`src/rtl/regfile_dump_reader.sv`:
```
// regfile_dump_reader: scans a register range through a regfile read port and streams each word as bytes.
// Define REGDUMP_HDR_EN to prefix every word with a header byte {3'b101, index}.
module regfile_dump_reader #(
   parameter int ADDR_W    = 5,
   parameter int DATA_W    = 32,
   parameter bit MSB_FIRST = 1'b1
) (
   input  logic              Clk,
   input  logic              Rst_n,
   input  logic              Start,
   input  logic [ADDR_W-1:0] FirstReg,
   input  logic [ADDR_W-1:0] LastReg,
   output logic [ADDR_W-1:0] rA,
   input  logic [DATA_W-1:0] R1,
   output logic [7:0]        TxData,
   output logic              TxValid,
   input  logic              TxReady,
   output logic              Busy,
   output logic              Done
);
   localparam int NB = DATA_W / 8;
   localparam int CW = (NB > 1) ? $clog2(NB) : 1;
   localparam logic [2:0] IDLE = 3'd0;
   localparam logic [2:0] LOAD = 3'd1;
   localparam logic [2:0] SEND = 3'd3;
   localparam logic [2:0] DONE = 3'd4;
`ifdef REGDUMP_HDR_EN
   localparam logic [2:0] HDR  = 3'd2;
`endif
   logic [2:0]        state;
   logic [ADDR_W-1:0] index;
   logic [ADDR_W-1:0] last;
   logic [DATA_W-1:0] word;
   logic [CW-1:0]     cnt;
   logic [7:0]        data_byte;
   logic              last_byte;
   assign data_byte = MSB_FIRST ? word[DATA_W-1 -: 8] : word[7:0];
   assign last_byte = cnt == CW'(NB - 1);
`ifdef REGDUMP_HDR_EN
   assign TxData  = (state == SEND) ? data_byte : (state == HDR) ? {3'b101, index[4:0]} : 8'h00;
   assign TxValid = (state == SEND) || (state == HDR);
   assign Busy    = (state == LOAD) || (state == HDR) || (state == SEND);
`else
   assign TxData  = (state == SEND) ? data_byte : 8'h00;
   assign TxValid = state == SEND;
   assign Busy    = (state == LOAD) || (state == SEND);
`endif
   assign Done = state == DONE;
   // rA only moves on entry to LOAD, so it holds steady everywhere else
   always_ff @(posedge Clk or negedge Rst_n) begin
      if (!Rst_n) begin
         state <= IDLE;
         index <= '0;
         last  <= '0;
         rA    <= '0;
         word  <= '0;
         cnt   <= '0;
      end else begin
         case (state)
            IDLE: if (Start) begin
               index <= FirstReg;
               last  <= LastReg;
               rA    <= FirstReg;
               state <= LOAD;
            end
            LOAD: begin
               word  <= R1;
               cnt   <= '0;
`ifdef REGDUMP_HDR_EN
               state <= HDR;
`else
               state <= SEND;
`endif
            end
`ifdef REGDUMP_HDR_EN
            HDR: if (TxReady) state <= SEND;
`endif
            SEND: if (TxReady) begin
               if (!last_byte) begin
                  cnt  <= cnt + 1'b1;
                  word <= MSB_FIRST ? word << 8 : word >> 8;
               end else if (index == last) begin
                  state <= DONE;
               end else begin
                  index <= index + 1'b1;
                  rA    <= index + 1'b1;
                  state <= LOAD;
               end
            end
            DONE: state <= IDLE;
            default: state <= IDLE;
         endcase
      end
   end
endmodule
```
`config.mk`:
```
export PLATFORM = ihp-sg13g2
export DESIGN_NAME = regfile_dump_reader
export DESIGN_NICKNAME = d
export VERILOG_FILES = /design/src/rtl/regfile_dump_reader.sv
export SDC_FILE = /design/constraint.sdc
export NUM_CORES = 1
export LEC_CHECK = 0
export ABC_CLOCK_PERIOD_IN_PS = 1300
export BUFFER_PORTS_ARGS = -buffer_cell sg13g2_buf_1
export CAP_MARGIN = 40
export CORE_MARGIN = 18
export CORE_UTILIZATION = 48
export CTS_BUF_LIST = sg13g2_buf_8
export DETAILED_ROUTE_END_ITERATION = 16
export PLACE_DENSITY = 0.73
export SYNTH_ARGS = -nofsm -noshare
export SYNTH_HDL_FRONTEND = slang
export SYNTH_SLANG_ARGS = --single-unit
```
`constraint.sdc`:
```
create_clock -name Clk -period 1.3 [get_ports Clk]
set_input_delay 0.13 -clock Clk [delete_from_list [all_inputs] [get_ports Clk]]
set_output_delay 0.13 -clock Clk [all_outputs]
set_load 0.01 [all_outputs]
```
`ihp-sg13g2_excerpts/config.mk`:
```
# Some lines of ihp-sg13g2/config.mk
# The design's config.mk overrides what is set with ?=.
export DONT_USE_CELLS += \
sg13g2_lgcp_1 \
sg13g2_sighold \
sg13g2_slgcp_1 \
sg13g2_dfrbp_2
export IO_PLACER_V ?= Metal2
export IO_PLACER_H ?= Metal3
export CORE_MARGIN ?= 17.5
export PLACE_DENSITY ?= 0.65
export MIN_ROUTING_LAYER    ?= Metal2
export MAX_ROUTING_LAYER    ?= Metal5
```
`ihp-sg13g2_excerpts/tech.lef`:
```
# Some lines of ihp-sg13g2/lef/sg13g2_tech.lef
LAYER Metal1
  TYPE ROUTING ;
  DIRECTION HORIZONTAL ;
  PITCH 0.42 ;
  WIDTH 0.16 ;
END Metal1
LAYER Metal2
  TYPE ROUTING ;
  DIRECTION VERTICAL ;
  PITCH 0.48 ;
  WIDTH 0.20 ;
END Metal2
LAYER Metal3
  TYPE ROUTING ;
  DIRECTION HORIZONTAL ;
  PITCH 0.42 ;
  WIDTH 0.20 ;
END Metal3
LAYER Metal4
  TYPE ROUTING ;
  DIRECTION VERTICAL ;
  PITCH 0.48 ;
  WIDTH 0.20 ;
END Metal4
LAYER Metal5
  TYPE ROUTING ;
  DIRECTION HORIZONTAL ;
  PITCH 0.42 ;
  WIDTH 0.20 ;
END Metal5
# Some lines of ihp-sg13g2/lef/sg13g2_stdcell.lef
SITE CoreSite
  CLASS CORE ;
  SIZE 0.48 BY 3.78 ;
END CoreSite
```
`ihp-sg13g2_excerpts/setRC.tcl`:
```
# Some lines of ihp-sg13g2/setRC.tcl
# Resistance in kohm and capacitance in pF, per um of wire. Final timing uses extracted values instead.
set_layer_rc -layer Metal2 -resistance 2.53519E-03 -capacitance 1.69121E-04
set_layer_rc -layer Metal3 -resistance 1.54329E-03 -capacitance 1.82832E-04
set_layer_rc -layer Metal4 -resistance 6.31424E-04 -capacitance 1.66454E-04
set_layer_rc -layer Metal5 -resistance 6.84051E-04 -capacitance 8.57431E-05
set_wire_rc -signal -resistance 2.07259E-03 -capacitance 1.73072E-04
set_wire_rc -clock -resistance 2.48603E-03 -capacitance 1.44812E-04
```
`ihp-sg13g2_excerpts/cells.lib`:
```
/* Parts of the Liberty data used for synthesis and timing (excerpt, values as in the source). It
   holds, for a selection of cell families, the type with the most total area after synthesis of the
   first run. Some cells of the worst setup path after synthesis of the first run are included. Some
   of that path's arcs have their delay table, with only the index points near the path's slews and
   loads. Of an arc's conditions, only those that set its delay on the path are kept. Everything
   else is left out. */
/* ihp-sg13g2/lib/sg13g2_stdcell_typ_1p20V_25C.lib */
library (sg13g2_stdcell_typ_1p20V_25C) {
  delay_model : table_lookup;
  capacitive_load_unit (1,pf);
  leakage_power_unit : "1pW";
  time_unit : "1ns";
  voltage_unit : "1V";
  input_threshold_pct_fall : 50;
  input_threshold_pct_rise : 50;
  nom_temperature : 25;
  nom_voltage : 1.2;
  output_threshold_pct_fall : 50;
  output_threshold_pct_rise : 50;
  slew_lower_threshold_pct_fall : 20;
  slew_lower_threshold_pct_rise : 20;
  slew_upper_threshold_pct_fall : 80;
  slew_upper_threshold_pct_rise : 80;
  operating_conditions (sg13g2_stdcell_typ_1p20V_25C) {
    process : 1;
    temperature : 25;
    voltage : 1.2;
  }
  lu_table_template (TIMING_DELAY_7x7ds1) {
    variable_1 : input_net_transition;
    variable_2 : total_output_net_capacitance;
  }
  cell (sg13g2_buf_8) {
    area : 23.5872;
    cell_leakage_power : 692.69;
    pin (X) {
      direction : "output";
      function : "A";
    }
    pin (A) {
      direction : "input";
      capacitance : 0.00856578;
    }
  }
  cell (sg13g2_dfrbpq_1) {
    area : 48.9888;
    cell_leakage_power : 510.516;
    pin (Q) {
      direction : "output";
      function : "IQ";
      timing () {
        related_pin : "CLK";
        timing_sense : non_unate;
        timing_type : rising_edge;
        cell_rise (TIMING_DELAY_7x7ds1) {
          index_1 ("0.0186, 0.0966, 0.174");
          index_2 ("0.0234, 0.039");
          values ( \
            "0.221556, 0.264872", \
            "0.259702, 0.303134", \
            "0.28525, 0.328671" \
          );
        }
      }
    }
    pin (CLK) {
      direction : "input";
      capacitance : 0.00276968;
    }
    pin (D) {
      direction : "input";
      capacitance : 0.00141962;
    }
    pin (RESET_B) {
      direction : "input";
      capacitance : 0.00508666;
    }
    ff (IQ,IQN) {
      clear : "RESET_B'";
      clocked_on : "CLK";
      next_state : "D";
    }
  }
  cell (sg13g2_mux2_1) {
    area : 18.144;
    cell_leakage_power : 246.339;
    pin (X) {
      direction : "output";
      function : "(!S*A0)+(S*A1)";
      timing () {
        related_pin : "S";
        timing_sense : negative_unate;
        timing_type : combinational;
        when : "(A0 * !A1)";
        cell_fall (TIMING_DELAY_7x7ds1) {
          index_1 ("0.0186, 0.0966, 0.174");
          index_2 ("0.001, 0.0234, 0.039");
          values ( \
            "0.138607, 0.204684, 0.240811", \
            "0.171992, 0.237997, 0.274246", \
            "0.193266, 0.259153, 0.295551" \
          );
        }
      }
    }
    pin (A0) {
      direction : "input";
      capacitance : 0.00278055;
    }
    pin (A1) {
      direction : "input";
      capacitance : 0.00288461;
    }
    pin (S) {
      direction : "input";
      capacitance : 0.00505031;
    }
  }
  cell (sg13g2_nand2_1) {
    area : 7.2576;
    cell_leakage_power : 81.2456;
    pin (Y) {
      direction : "output";
      function : "!(A*B)";
    }
    pin (A) {
      direction : "input";
      capacitance : 0.00288593;
    }
    pin (B) {
      direction : "input";
      capacitance : 0.00297812;
    }
  }
  cell (sg13g2_nand3_1) {
    area : 9.072;
    pin (Y) {
      direction : "output";
      function : "!(A*B*C)";
      timing () {
        related_pin : "C";
        timing_sense : negative_unate;
        timing_type : combinational;
        cell_fall (TIMING_DELAY_7x7ds1) {
          index_1 ("0.0186, 0.0966, 0.174");
          index_2 ("0.001, 0.0234");
          values ( \
            "0.0571511, 0.192513", \
            "0.0828929, 0.223763", \
            "0.099889, 0.250183" \
          );
        }
      }
    }
    pin (A) {
      direction : "input";
      capacitance : 0.00287977;
    }
    pin (B) {
      direction : "input";
      capacitance : 0.00300949;
    }
    pin (C) {
      direction : "input";
      capacitance : 0.00297917;
    }
  }
  cell (sg13g2_o21ai_1) {
    area : 9.072;
    cell_leakage_power : 126.64;
    pin (Y) {
      direction : "output";
      function : "!((A1+A2)*B1)";
      timing () {
        related_pin : "A2";
        timing_sense : negative_unate;
        timing_type : combinational;
        cell_rise (TIMING_DELAY_7x7ds1) {
          index_1 ("0.0966, 0.174");
          index_2 ("0.001, 0.0234");
          values ( \
            "0.0878974, 0.251992", \
            "0.108542, 0.286795" \
          );
        }
      }
    }
    pin (A1) {
      direction : "input";
      capacitance : 0.00337155;
    }
    pin (A2) {
      direction : "input";
      capacitance : 0.0033406;
    }
    pin (B1) {
      direction : "input";
      capacitance : 0.00320963;
    }
  }
  cell (sg13g2_xnor2_1) {
    area : 14.5152;
    pin (Y) {
      direction : "output";
      function : "!(A^B)";
      timing () {
        related_pin : "A";
        timing_sense : positive_unate;
        timing_type : combinational;
        when : "B";
        cell_rise (TIMING_DELAY_7x7ds1) {
          index_1 ("0.0966, 0.174, 0.3294");
          index_2 ("0.001, 0.0234, 0.039");
          values ( \
            "0.10391, 0.172873, 0.216345", \
            "0.125105, 0.195179, 0.238819", \
            "0.155739, 0.228027, 0.271689" \
          );
        }
      }
    }
    pin (A) {
      direction : "input";
      capacitance : 0.00562179;
    }
    pin (B) {
      direction : "input";
      capacitance : 0.00508831;
    }
  }
}
```
* After elaboration in Yosys (flattened, before gate mapping)
Index checks and enable logic that the tools add are counted.
Storage, ports and cells: bits in registers 47, output and inout bits 16, bits of input ports 46
Operators by class: $add $sub $neg 2, reductions and logical operators 8, mux-type cells 17, equality and inequality tests 10
Operators with widths (number):
- 32-bit two-way mux | 2
- 32-bit one-hot mux with 2 select lines | 1
- 5-bit two-way mux | 4
- 3-bit two-way mux | 4
- 5-bit one-hot mux with 2 select lines | 1
- 3-bit one-hot mux with 3 select lines | 1
- 8-bit two-way mux | 1
- 2-bit inequality test, second input constant | 3
- 3-bit AND reduction | 2
- 5-bit by 1-bit adder with 5-bit output, second input constant | 1
- 5-bit == test | 1
- 5-bit AND reduction | 1
- 2-bit two-way mux | 2
- 2-bit by 1-bit inequality test with 1-bit output, second input constant | 2
- 2-bit one-hot mux with 2 select lines | 1
- 2-bit nonzero test | 2
- 3-bit by 1-bit == test with 1-bit output, second input constant | 1
- 3-bit by 2-bit == test with 1-bit output, second input constant | 1
- 3-bit == test, second input constant | 1
- 3-bit zero test | 1
- 2-bit by 1-bit adder with 2-bit output, second input constant | 1
- 2-bit == test, second input constant | 1
- 2-bit AND reduction | 1
- 1-bit logical OR | 1

* Longest topological paths before layout
Gate-level depths: netlist of the first run.
word-level depth 5, mapped depth 6, depth with buffers taken out 4

* Least setup slack after synthesis of the first run
No wires, ideal clock.
path type flip-flop to flip-flop, start point reg index[1], end point reg index[0], clock period less this slack 0.956 ns, path buffers 0, arrival time 0.834 ns, setup time 0.122 ns, setup slack 0.344 ns, cell stages (with the launch flop) 5, cell sequence dfrbpq_1 xnor2_1 nand3_1 o21ai_1 mux2_1
On the way: word-level cells in the longest chain between the ends 3
RTL lines:
- from (decl) | RTL line 31 | logic [ADDR_W-1:0] index;
- from (signal assigned) | RTL line 61 | index <= FirstReg;
- from (signal assigned) | RTL line 85 | index <= index + 1'b1;
- 5-bit == test | RTL line 82 | end else if (index == last) begin
- 2-bit inequality test (no line)
- 5-bit AND reduction (no line)
No other way between the ends. A chain may end at the register's enable or synchronous reset.

* Worst setup path after layout of the first run
start point reg state[2], end point reg word[28]
On the way: word-level cells in the longest chain between the ends 3, elaborated cells on any way between the ends 7
RTL lines:
- from (decl) | RTL line 30 | logic [2:0] state;
- from (signal assigned) | RTL line 52 | state <= IDLE;
- from (signal assigned) | RTL line 64 | state <= LOAD;
- from (signal assigned) | RTL line 72 | state <= SEND;
- 3-bit by 2-bit == test with 1-bit output or 3-bit by 1-bit == test with 1-bit output (tied branches) | RTL line 59 | case (state)
- 2-bit inequality test (no line), or another cell as far along
- 3-bit AND reduction (no line)
- to (signal assigned) | RTL line 81 | word <= MSB_FIRST ? word << 8 : word >> 8;
- to (decl) | RTL line 33 | logic [DATA_W-1:0] word;
Parallel ways exist; a longest one is shown, timed or not.

* The excerpt's cells in the synthesized netlist of the first run
Instances and area:
- dfrbpq_1 | number 47, area 2302.5 sq um
- mux2_1 | number 48, area 870.9 sq um
- o21ai_1 | number 22, area 199.6 sq um
- nand2_1 | number 22, area 159.7 sq um
- buf_8 | number 5, area 117.9 sq um
- xnor2_1 | number 3, area 43.5 sq um
- nand3_1 | number 3, area 27.2 sq um
- types not in the excerpt (20) | number 74, area 694.8 sq um
- total | number 224, area 4416.2 sq um

* Cell delays on the worst setup path before layout of the first run
No wires, ideal clock.
Launch: path type flip-flop to flip-flop, launch clock arrival 0.0000 ns
Arc by arc:
- dfrbpq_1 | arc CLK -> Q, transitions rise -> rise, input transition 0.0000 ns, load 0.0276 pF, arc delay 0.2240 ns, arrival at the output 0.2240 ns
- xnor2_1 | arc A -> Y, transitions rise -> rise, input transition 0.1198 ns, load 0.0057 pF, arc delay 0.1247 ns, arrival at the output 0.3488 ns
- nand3_1 | arc C -> Y, transitions rise -> fall, input transition 0.0853 ns, load 0.0125 pF, arc delay 0.1510 ns, arrival at the output 0.4998 ns
- o21ai_1 | arc A2 -> Y, transitions fall -> rise, input transition 0.1314 ns, load 0.0082 pF, arc delay 0.1518 ns, arrival at the output 0.6516 ns
- mux2_1 | arc S -> X, transitions rise -> fall, input transition 0.1298 ns, load 0.0014 pF, arc delay 0.1824 ns, arrival at the output 0.8340 ns
At the end point: arrival time 0.8340 ns, data required time 1.1782 ns, setup slack 0.3442 ns

==> results of run 1 <==
==> tightest hold or removal path, cell delays in order <==
cell and delay [ns]:
buf_1 0.05, nand2_1 0.03, o21ai_1 0.04
==> synth_stat cells (2+ instances only) <==
| master | n |
|---|---|
| and2_1 | 11 |
| buf_8 | 5 |
| a22oi_1 | 2 |
| mux2_1 | 48 |
| xnor2_1 | 3 |
| nand2_1 | 22 |
| inv_1 | 16 |
| or2_1 | 4 |
| nor2_1 | 7 |
| nor3_1 | 3 |
| a21oi_1 | 6 |
| xor2_1 | 2 |
| nand3b_1 | 4 |
| and3_1 | 2 |
| nand3_1 | 3 |
| a221oi_1 | 4 |
| buf_2 | 2 |
| dfrbpq_1 | 47 |
| buf_4 | 2 |
| o21ai_1 | 22 |
| nor2_2 | 2 |
| a21o_1 | 2 |
==> through the flow <==
step	setup slack (ns)	area, µm²	instances	util, %	hold slack, ns
final	0.157	5090	309	56.4	0.114
after global routing	0.0481	5090	309	56.4	0.111
after CTS	0.0992	5090	309	56.3	0.107
after detailed placement	0.182	4860	298	53.8	0.290
after global placement	0.232	4860	298	53.8	0.286
after floorplan	0.344	4420	224	-	0.226
==> flip-flops by register name, indices dropped and copies added (netlist names) <==
| register | flops |
|---|---|
| last | 5 |
| state | 3 |
| word | 32 |
| cnt | 2 |
| index | 5 |
==> cell type report <==
class | instances | area share, %
Multi-Input combinational cell | 152 | 36.6
Clock inverter | 1 | 0.107
Sequential cell | 47 | 45.3
Inverter | 16 | 1.71
Clock buffer | 9 | 4.17
Timing Repair Buffer | 84 | 12.2
==> routing by layer <==
| metal | GRT usage [%] | wire length [µm] |
|---|---|---|
| Metal5 | 0 | 6 |
| Metal4 | 0 | 107 |
| Metal3 | 8.64 | 2910 |
| Metal2 | 16.5 | 4290 |
==> final timing paths <==
kind	slack, ns	cells after the start	startpoint	end
min in group asynchronous	0.28	1	Rst_n	index[4]$_DFFE_PN0P_
max in group asynchronous	0.69	3	Rst_n	cnt[0]$_DFFE_PN0P_
max reg2reg	0.16	6	state[2]$_DFFE_PN0P_	word[28]$_DFFE_PN0P_
max	0.16	6	state[2]$_DFFE_PN0P_	word[28]$_DFFE_PN0P_
min reg2reg	0.30	2	word[7]$_DFFE_PN0P_	word[7]$_DFFE_PN0P_
min	0.11	3	R1[0]	word[0]$_DFFE_PN0P_
==> power groups by stage <==
stage / Clock [µW] / Combinational, µW / Sequential (µW)
after floorplan: 0 / 1900 / 3130
after global placement: 0 / 2140 / 3180
after detailed placement: 0 / 2190 / 3200
after CTS: 854 / 2220 / 3180
after global routing: 900 / 2450 / 3230
final: 834 / 2200 / 3170
==> cell families after synthesis <==
kind of cell | synth area share [%]
mux | 19.7
simple gates | 12.7
buf+inv | 5.71
xor+xnor | 1.64
flops | 52.1
compound gates | 8.13
==> repair_timing <==
item | 4_1_cts | 5_1_grt
resized for setup | 0 | 1
endpoints found under the setup margin | 1 | 5
gates cloned | 0 | 0
pin swaps | 1 | 0
setup buffers | 1 | 0
==> summary.txt, run 1 <==
Ant diodes: 0
Top FF cell, synth: dfrbpq_1
Psw: 1560 µW
Tightest Pin Transition: 0.215 ns
Worst-path cell chain: nand3b_1 > buf_1 > buf_2 > buf_2 > mux2_1 > mux2_1
Avg Inst Size Synth: 19.7 µm²
Outcome: finished, final reports clean
Fin crit share: 87.9%
Overall power: 6200 µW
First-pass DRT Iterations: 4
Combinational cell fraction of total power: 35.5%
Via density: 5.64
Clock transition at path regs: 0.03 ns
H-tree Lvls: 3
VDD IR max: 0.00772 V
Layout net count: 356
Rel. slew slack: 91.4%
Cell family with most CP delay: buffers and inverters
DRT iter0 DRCs: 114
Share of post-route cells with drive strength above 1: 5.83%
Total wire length: 7320 µm
Area Overhead vs Synth: 15.2%
Seq pwr share: 51.1%
Period minus WS final: 1.14 ns
DR vias: 1743
P_leak: 0.273 µW
CTS Buf Count: 9
Post-DP HPWL: 6090 µm
Die width: 132 µm
Multi-input logic area: 1860 µm²
Setup Viol. Count Final: 0
Placer Congestion: 0.469
Worst-Skew Late Latency: 0.17 ns
CTS tree: built
Die Span Y: 132 µm
Syn Inst Count: 224
Sequential cell area fraction in the yosys report: 52.1%
Max frequency: 875 MHz
Max cap viols: 0
Initial antenna violation count: 0
Netlist Area Pre-Place: 4420 µm²
Synth area leader: dfrbpq_1
Post-synth top area share: 52.1%
Area contributors post-synth: dfrbpq_1, mux2_1, o21ai_1
# DRC: 0
I/O Pins: 62
Register area: 2300 µm²
Clock Power Share: 13.4%
Number of port buffers: 61
Synth Register Bits: 47
Syn Nets: 270
Clock tree sinks: 47
Grt ovf: 0
Pins over their fanout limit: 0
Largest net degree at the start of global routing: 9
PD cells: 1220 nW/µm²
Netlist cell types: 27
First-pass GRT wire length: 11600 µm
Routed Antenna Nets: 0
Clock Skew: 0.00185 ns
CP max FO: 8
Most common cell after layout, fill and taps aside: buf_1
Wire per inst: 23.7 µm
Initial Util: 48.9%
Clock root cell: buf_8
WS Path Type: reg -> reg
Hold Vio Cnt, Final: 0
# Taps: 0
Hold_buf cts: 0
Commonest cells after routing, fill and taps aside: buf_1, mux2_1, dfrbpq_1
RSZ-0062 raised after global routing: false
CP max-delay cell: dfrbpq_1
Cell row count: 25
Startpoint Class: register
Vias in the first global route: 1818
Setup TNS: 0 ns
GRT Overall Usage: 6.03%
Worst Hold Class: in -> reg
Die ar.: 17400 µm²
Critical path required time: 1.35 ns
Int Power: 4640 µW
Core footprint: 9030 µm²
Fin. max-slew vios: 0
Switching portion of total power: 25.2%
Worst Path Arrival: 1.20 ns
CP endpoint kind: register
Worst path max stage delay: 0.22 ns
Max Root-Sink Buffers: 2
Yosys warning count: 1
Buf/Inv on CP: 3
Fillers: 488
(Power assumes the default switching activity.)
==> inputs of run 2 (changes only) <==
- ABC_AREA: default -> 1
==> run 2 against run 1 <==
  * Via count is 18% higher
  * Critical endpoint is now TxValid
  * Non-clock buffer count is 11 higher
  * Largest cell class unchanged
  * Register-to-register slack hardly changed
  * Highest routed layer is now Metal4
  * Combinational power is 9.5% higher
  * Critical path depth stayed put
==> summary.txt, run 2 <==
H-tree Lvls: 3
Synth area leader: dfrbpq_1
WHS Path Cells: 3
WS Path Type: reg -> out
P_leak: 0.238 µW
Hold Vio Cnt, Final: 0
Most frequent cell after synthesis: nand2_1
Ant diodes: 0
First-pass GRT wire length: 12700 µm
Area contributors post-synth: dfrbpq_1, nand2_1, o21ai_1
Die Span Y: 131 µm
Routed Antenna Nets: 0
Post-CTS Setup Inserts: 0
Hold_buf cts: 0
Initial antenna violation count: 0
Max FFs per register: 32
Synth Register Bits: 47
Max frequency: 857 MHz
# DRC: 0
Setup TNS: 0 ns
CP endpoint kind: output pin
Worst Hold Endpoint: word[3]$_DFFE_PN0P_
Clock root cell: buf_8
Fillers: 483
R2r startpoint: state[2]$_DFFE_PN0P_
RSZ-0062 raised after global routing: false
Layout net count: 431
Max Root-Sink Buffers: 2
Rel. slew slack: 87.7%
WHS: 0.118 ns
Clock tree sinks: 47
Worst r2r dst: index[4]$_DFFE_PN0P_
Synth cell count leaders: nand2_1, dfrbpq_1, o21ai_1
Largest Register: word
VDD IR max: 0.0115 V
Clock Skew: 0.00198 ns
Worst Hold Class: in -> reg
Netlist cell types: 22
Syn Nets: 339
Worst-Skew Late Latency: 0.17 ns
Avg Inst Size Synth: 14.8 µm²
Commonest cells after routing, fill and taps aside: buf_1, nand2_1, dfrbpq_1
Largest registers: word: 32 flops, index: 5 flops, last: 5 flops
Grt ovf: 0
Period minus WS final: 1.17 ns
Number of port buffers: 61
Startpoint Class: register
Core footprint: 8580 µm²
Sequential cell area fraction in the yosys report: 53.0%
Most common cell after layout, fill and taps aside: buf_1
DR vias: 2058
Total wire length: 7850 µm
Yosys warning count: 1
Cell row count: 24
DRT iter0 DRCs: 112
PD cells: 1260 nW/µm²
Max cap viols: 0
Placer Congestion: 0.495
Clock transition at path regs: 0.03 ns
Top FF cell, synth: dfrbpq_1
CTS tree: built
Worst Path Arrival: 1.04 ns
Pins over their fanout limit: 0
# Taps: 0
Post-DP HPWL: 6300 µm
Critical path required time: 1.17 ns
Die ar.: 17200 µm²
Wire per inst: 20.4 µm
Fin crit share: 89.8%
Share of post-route cells with drive strength above 1: 5.73%
First-pass DRT Iterations: 4
Post-synth top area share: 53.0%
Netlist Area Pre-Place: 4340 µm²
Fin. max-slew vios: 0
Largest net degree at the start of global routing: 9
CP max FO: 8
I/O Pins: 62
Tightest Pin Transition: 0.308 ns
GRT Overall Usage: 6.55%
Die width: 131 µm
Outcome: finished, final reports clean
Area Overhead vs Synth: 18.1%
Via density: 5.36
Hold_sp: R1[3]
Initial Util: 50.6%
R2R depth: 10
CTS Buf Count: 9
R2r setup slk: 0.17 ns
Setup Viol. Count Final: 0
Cts repair resizes: 0
Syn Inst Count: 293
Vias in the first global route: 2137
==> run 2: worst max path at each step <==
stage | startpoint | slack [ns] | to
after floorplan | index[1]$_DFFE_PN0P_ | 0.36 | index[4]$_DFFE_PN0P_
after global placement | state[2]$_DFFE_PN0P_ | 0.22 | word[12]$_DFFE_PN0P_
after detailed placement | state[2]$_DFFE_PN0P_ | 0.16 | word[12]$_DFFE_PN0P_
after CTS | state[2]$_DFFE_PN0P_ | 0.08 | TxData[0]
after global routing | state[2]$_DFFE_PN0P_ | 0.02 | TxData[4]
final | state[2]$_DFFE_PN0P_ | 0.13 | TxValid
==> run 2: worst max-delay path, cell delays in order (launching register included) <==
cell and delay, ns:
dfrbpq_1 0.19, inv_2 0.04, nand2_2 0.08, nor2b_2 0.12
buf_1 0.14, buf_1 0.17, buf_1 0.13
==> run 2: area by class of cell <==
cell class                 count  area (µm²)  area share (%)
sequential                    47        2300            44.9
multi-input combinational    203        1750            34.0
timing repair buffer          95         700            13.7
clock buffer                   9         212            4.14
inverter                      29         161            3.15
clock inverter                 1        5.44           0.106
==> run 2: power by group <==
| part | internal, µW | switching (µW) | total [µW] |
|---|---|---|---|
| Clock | 511 | 339 | 849 |
| Sequential | 2960 | 256 | 3210 |
| Combinational | 963 | 1450 | 2410 |
==> run 2: logic make-up after synthesis <==
family | count (synthesis) | synth area share (%)
buf+inv | 43 | 6.77
flops | 47 | 53.0
compound gates | 67 | 14.1
xor+xnor | 3 | 1.00
mux | 4 | 1.67
simple gates | 129 | 23.4
==> run 2: per-stage QoR <==
step           instance area [µm²]  setup slack (ns)  cells  util [%]  total power [µW]
2_1_floorplan                 4340             0.361    293         -              4960
5_1_grt                       5130            0.0241    384      59.8              6980
3_3_place_gp                  4900             0.217    372      57.1              5560
3_5_place_dp                  4900             0.163    372      57.1              5640
4_1_cts                       5110            0.0778    382      59.6              6510
6_report                      5130             0.132    384      59.8              6470
==> run 2: layer usage <==
metal / up-vias / GRT usage (%) / share of wire [%] / wire length [µm]
Metal5: - / 0 / 0 / 0
Metal4: 0 / 0 / 1.0 / 82
Metal1: 1158 / - / - / -
Metal2: 881 / 17.1 / 55 / 4300
Metal3: 19 / 9.99 / 44 / 3470
==> inputs of run 3 (changes only) <==
==> constraint.sdc (replaced) <==
create_clock -name Clk -period 1.3 [get_ports Clk]
set_input_delay 0.13 -clock Clk [delete_from_list [all_inputs] [get_ports Clk]]
set_output_delay 0.13 -clock Clk [all_outputs]
set_load 0.1 [all_outputs]
==> run 3 against run 2 <==
  * Non-clock buffer count up 2
  * Design area increased by 4.6%
  * Routed wire length grew 1.5%
  * Hold slack worse by 0.0048 ns
  * Sequential share of layout area down 2.0 points
  * Critical path depth up 1
  * Flip-flop and latch count unchanged
  * Critical path type unchanged
  * Die area did not move
  * Setup slack got worse by 0.060 ns
  * Maximum frequency down 4.9%
  * Largest cell class unchanged
  * Highest routed layer unchanged
  * Critical endpoint unchanged
==> summary.txt, run 3 (synthesis gave the netlist of run 2 again) <==
Ant diodes: 0
R2r setup slk: 0.14 ns
DRT iter0 DRCs: 113
Period minus WS final: 1.23 ns
CP max-delay cell: dfrbpq_1
Worst r2r dst: index[2]$_DFFE_PN0P_
Post-DP HPWL: 6400 µm
Clock tree sinks: 47
Tightest Pin Transition: 0.424 ns
I/O Pins: 62
Critical path required time: 1.17 ns
Crit path from: state[2]$_DFFE_PN0P_
Worst-Skew Late Latency: 0.17 ns
Rel. slew slack: 83.1%
First-pass DRT Iterations: 4
Setup Viol. Count Final: 0
Placer Congestion: 0.492
CP endpoint kind: output pin
# DRC: 0
Area Overhead vs Synth: 23.5%
DR vias: 2112
Routed Antenna Nets: 0
Pins over their fanout limit: 0
Worst path max stage delay: 0.18 ns
Buf/Inv on CP: 5
H-tree Lvls: 3
Layout net count: 433
Total wire length: 7970 µm
Max frequency: 815 MHz
Max FFs per register: 32
R2R depth: 9
CTS tree: built
Clock Skew: 0.00272 ns
Fin. max-slew vios: 0
Number of port buffers: 61
Vias in the first global route: 2189
Post-Layout Cell Count: 386
R2r startpoint: state[2]$_DFFE_PN0P_
Max cap viols: 0
Largest registers: word: 32 flops, index: 5 flops, last: 5 flops
Die Span Y: 131 µm
# placed instances: 373
Worst Hold Endpoint: word[4]$_DFFE_PN0P_
GRT Overall Usage: 6.66%
WS Path Type: reg -> out
CP max FO: 8
Die width: 131 µm
Commonest cells after routing, fill and taps aside: buf_1, nand2_1, dfrbpq_1
Wire per inst: 20.6 µm
Largest Register: word
Clock root cell: buf_8
Via density: 5.47
Crit path top cell by count: buf_8
CTS Buf Count: 9
Clock transition at path regs: 0.03 ns
Cell family with most CP delay: buffers and inverters
Initial Util: 50.6%
Hold_sp: R1[4]
Startpoint Class: register
Grt ovf: 0
Hold Vio Cnt, Final: 0
Fin crit share: 94.4%
# Taps: 0
Worst Path Arrival: 1.10 ns
Most common cell after layout, fill and taps aside: buf_1
Share of post-route cells with drive strength above 1: 9.59%
Outcome: finished, final reports clean
Max Root-Sink Buffers: 2
Worst-path cell chain: inv_2 > nand2_2 > nor2b_2 > buf_8 > buf_8 > buf_2 > buf_8
Largest net degree at the start of global routing: 9
WHS Path Cells: 3
Initial antenna violation count: 0
Cell row count: 24
First-pass GRT wire length: 12800 µm
Worst Hold Class: in -> reg
Die ar.: 17200 µm²
Core footprint: 8580 µm²
-- run 3: changes by cell type in the layout (fill, tap and decap cells not counted) --
| cell | previous run | this run |
|---|---|---|
| buf_8 | 9 | 22 |
| buf_2 | 6 | 8 |
| buf_1 | 89 | 76 |
| inv_2 | 2 | 1 |
| inv_4 | 0 | 1 |
-- run 3: worst register-to-register path: cells and delay by family (launching register included) --
kind / cells / stage delay (ns)
simple gates: 5 / 0.48
flops: 1 / 0.18
compound gates: 1 / 0.13
buf+inv: 3 / 0.26
-- run 3: per-stage QoR --
step	TNS (ns)	hold slack (ns)	setup slack [ns]	util, %	instance area, µm²
final	0	0.114	0.0725	62.5	5360
after global routing	-0.00506	0.112	-0.00506	62.5	5360
after CTS	0	0.105	0.00287	62.2	5330
after detailed placement	0	0.292	0.145	59.5	5110
after global placement	0	0.290	0.193	59.5	5110
after floorplan	0	0.227	0.0151	-	4340
-- run 3: worst max-delay path by stage --
stage	to	depth (start not counted)
after CTS	TxValid	7
after detailed placement	word[30]$_DFFE_PN0P_	9
after floorplan	TxData[0]	6
after global routing	TxValid	7
final	TxValid	7
after global placement	TxValid	7
-- run 3: repair_timing --
item | 4_1_cts | 5_1_grt
endpoints found under the setup margin | 1 | 9
setup buffers | 0 | 3
hold endpoints to repair | 0 | 0
resized for setup | 1 | 2
hold buffers | 0 | 0
-- run 3: layout make-up --
type	count	area, µm²
clock buffers	9	212
multi-input cells	203	1750
repair buffers	97	931
flip-flops and latches	47	2300
inverters	29	165
fillers	499	3220
clock inverters	1	5.44
-- run 3: metal layers --
metal	vias to the layer above	track usage [%]	wire (µm)
Metal5	-	0	0
Metal1	1159	-	-
Metal2	939	17.5	4400
Metal4	0	0	53
Metal3	14	10.1	3510
Power of run 3 is left out: the tool's default activity adds up to more than one toggle a clock period on the data nets, which glitch-free logic cannot reach.
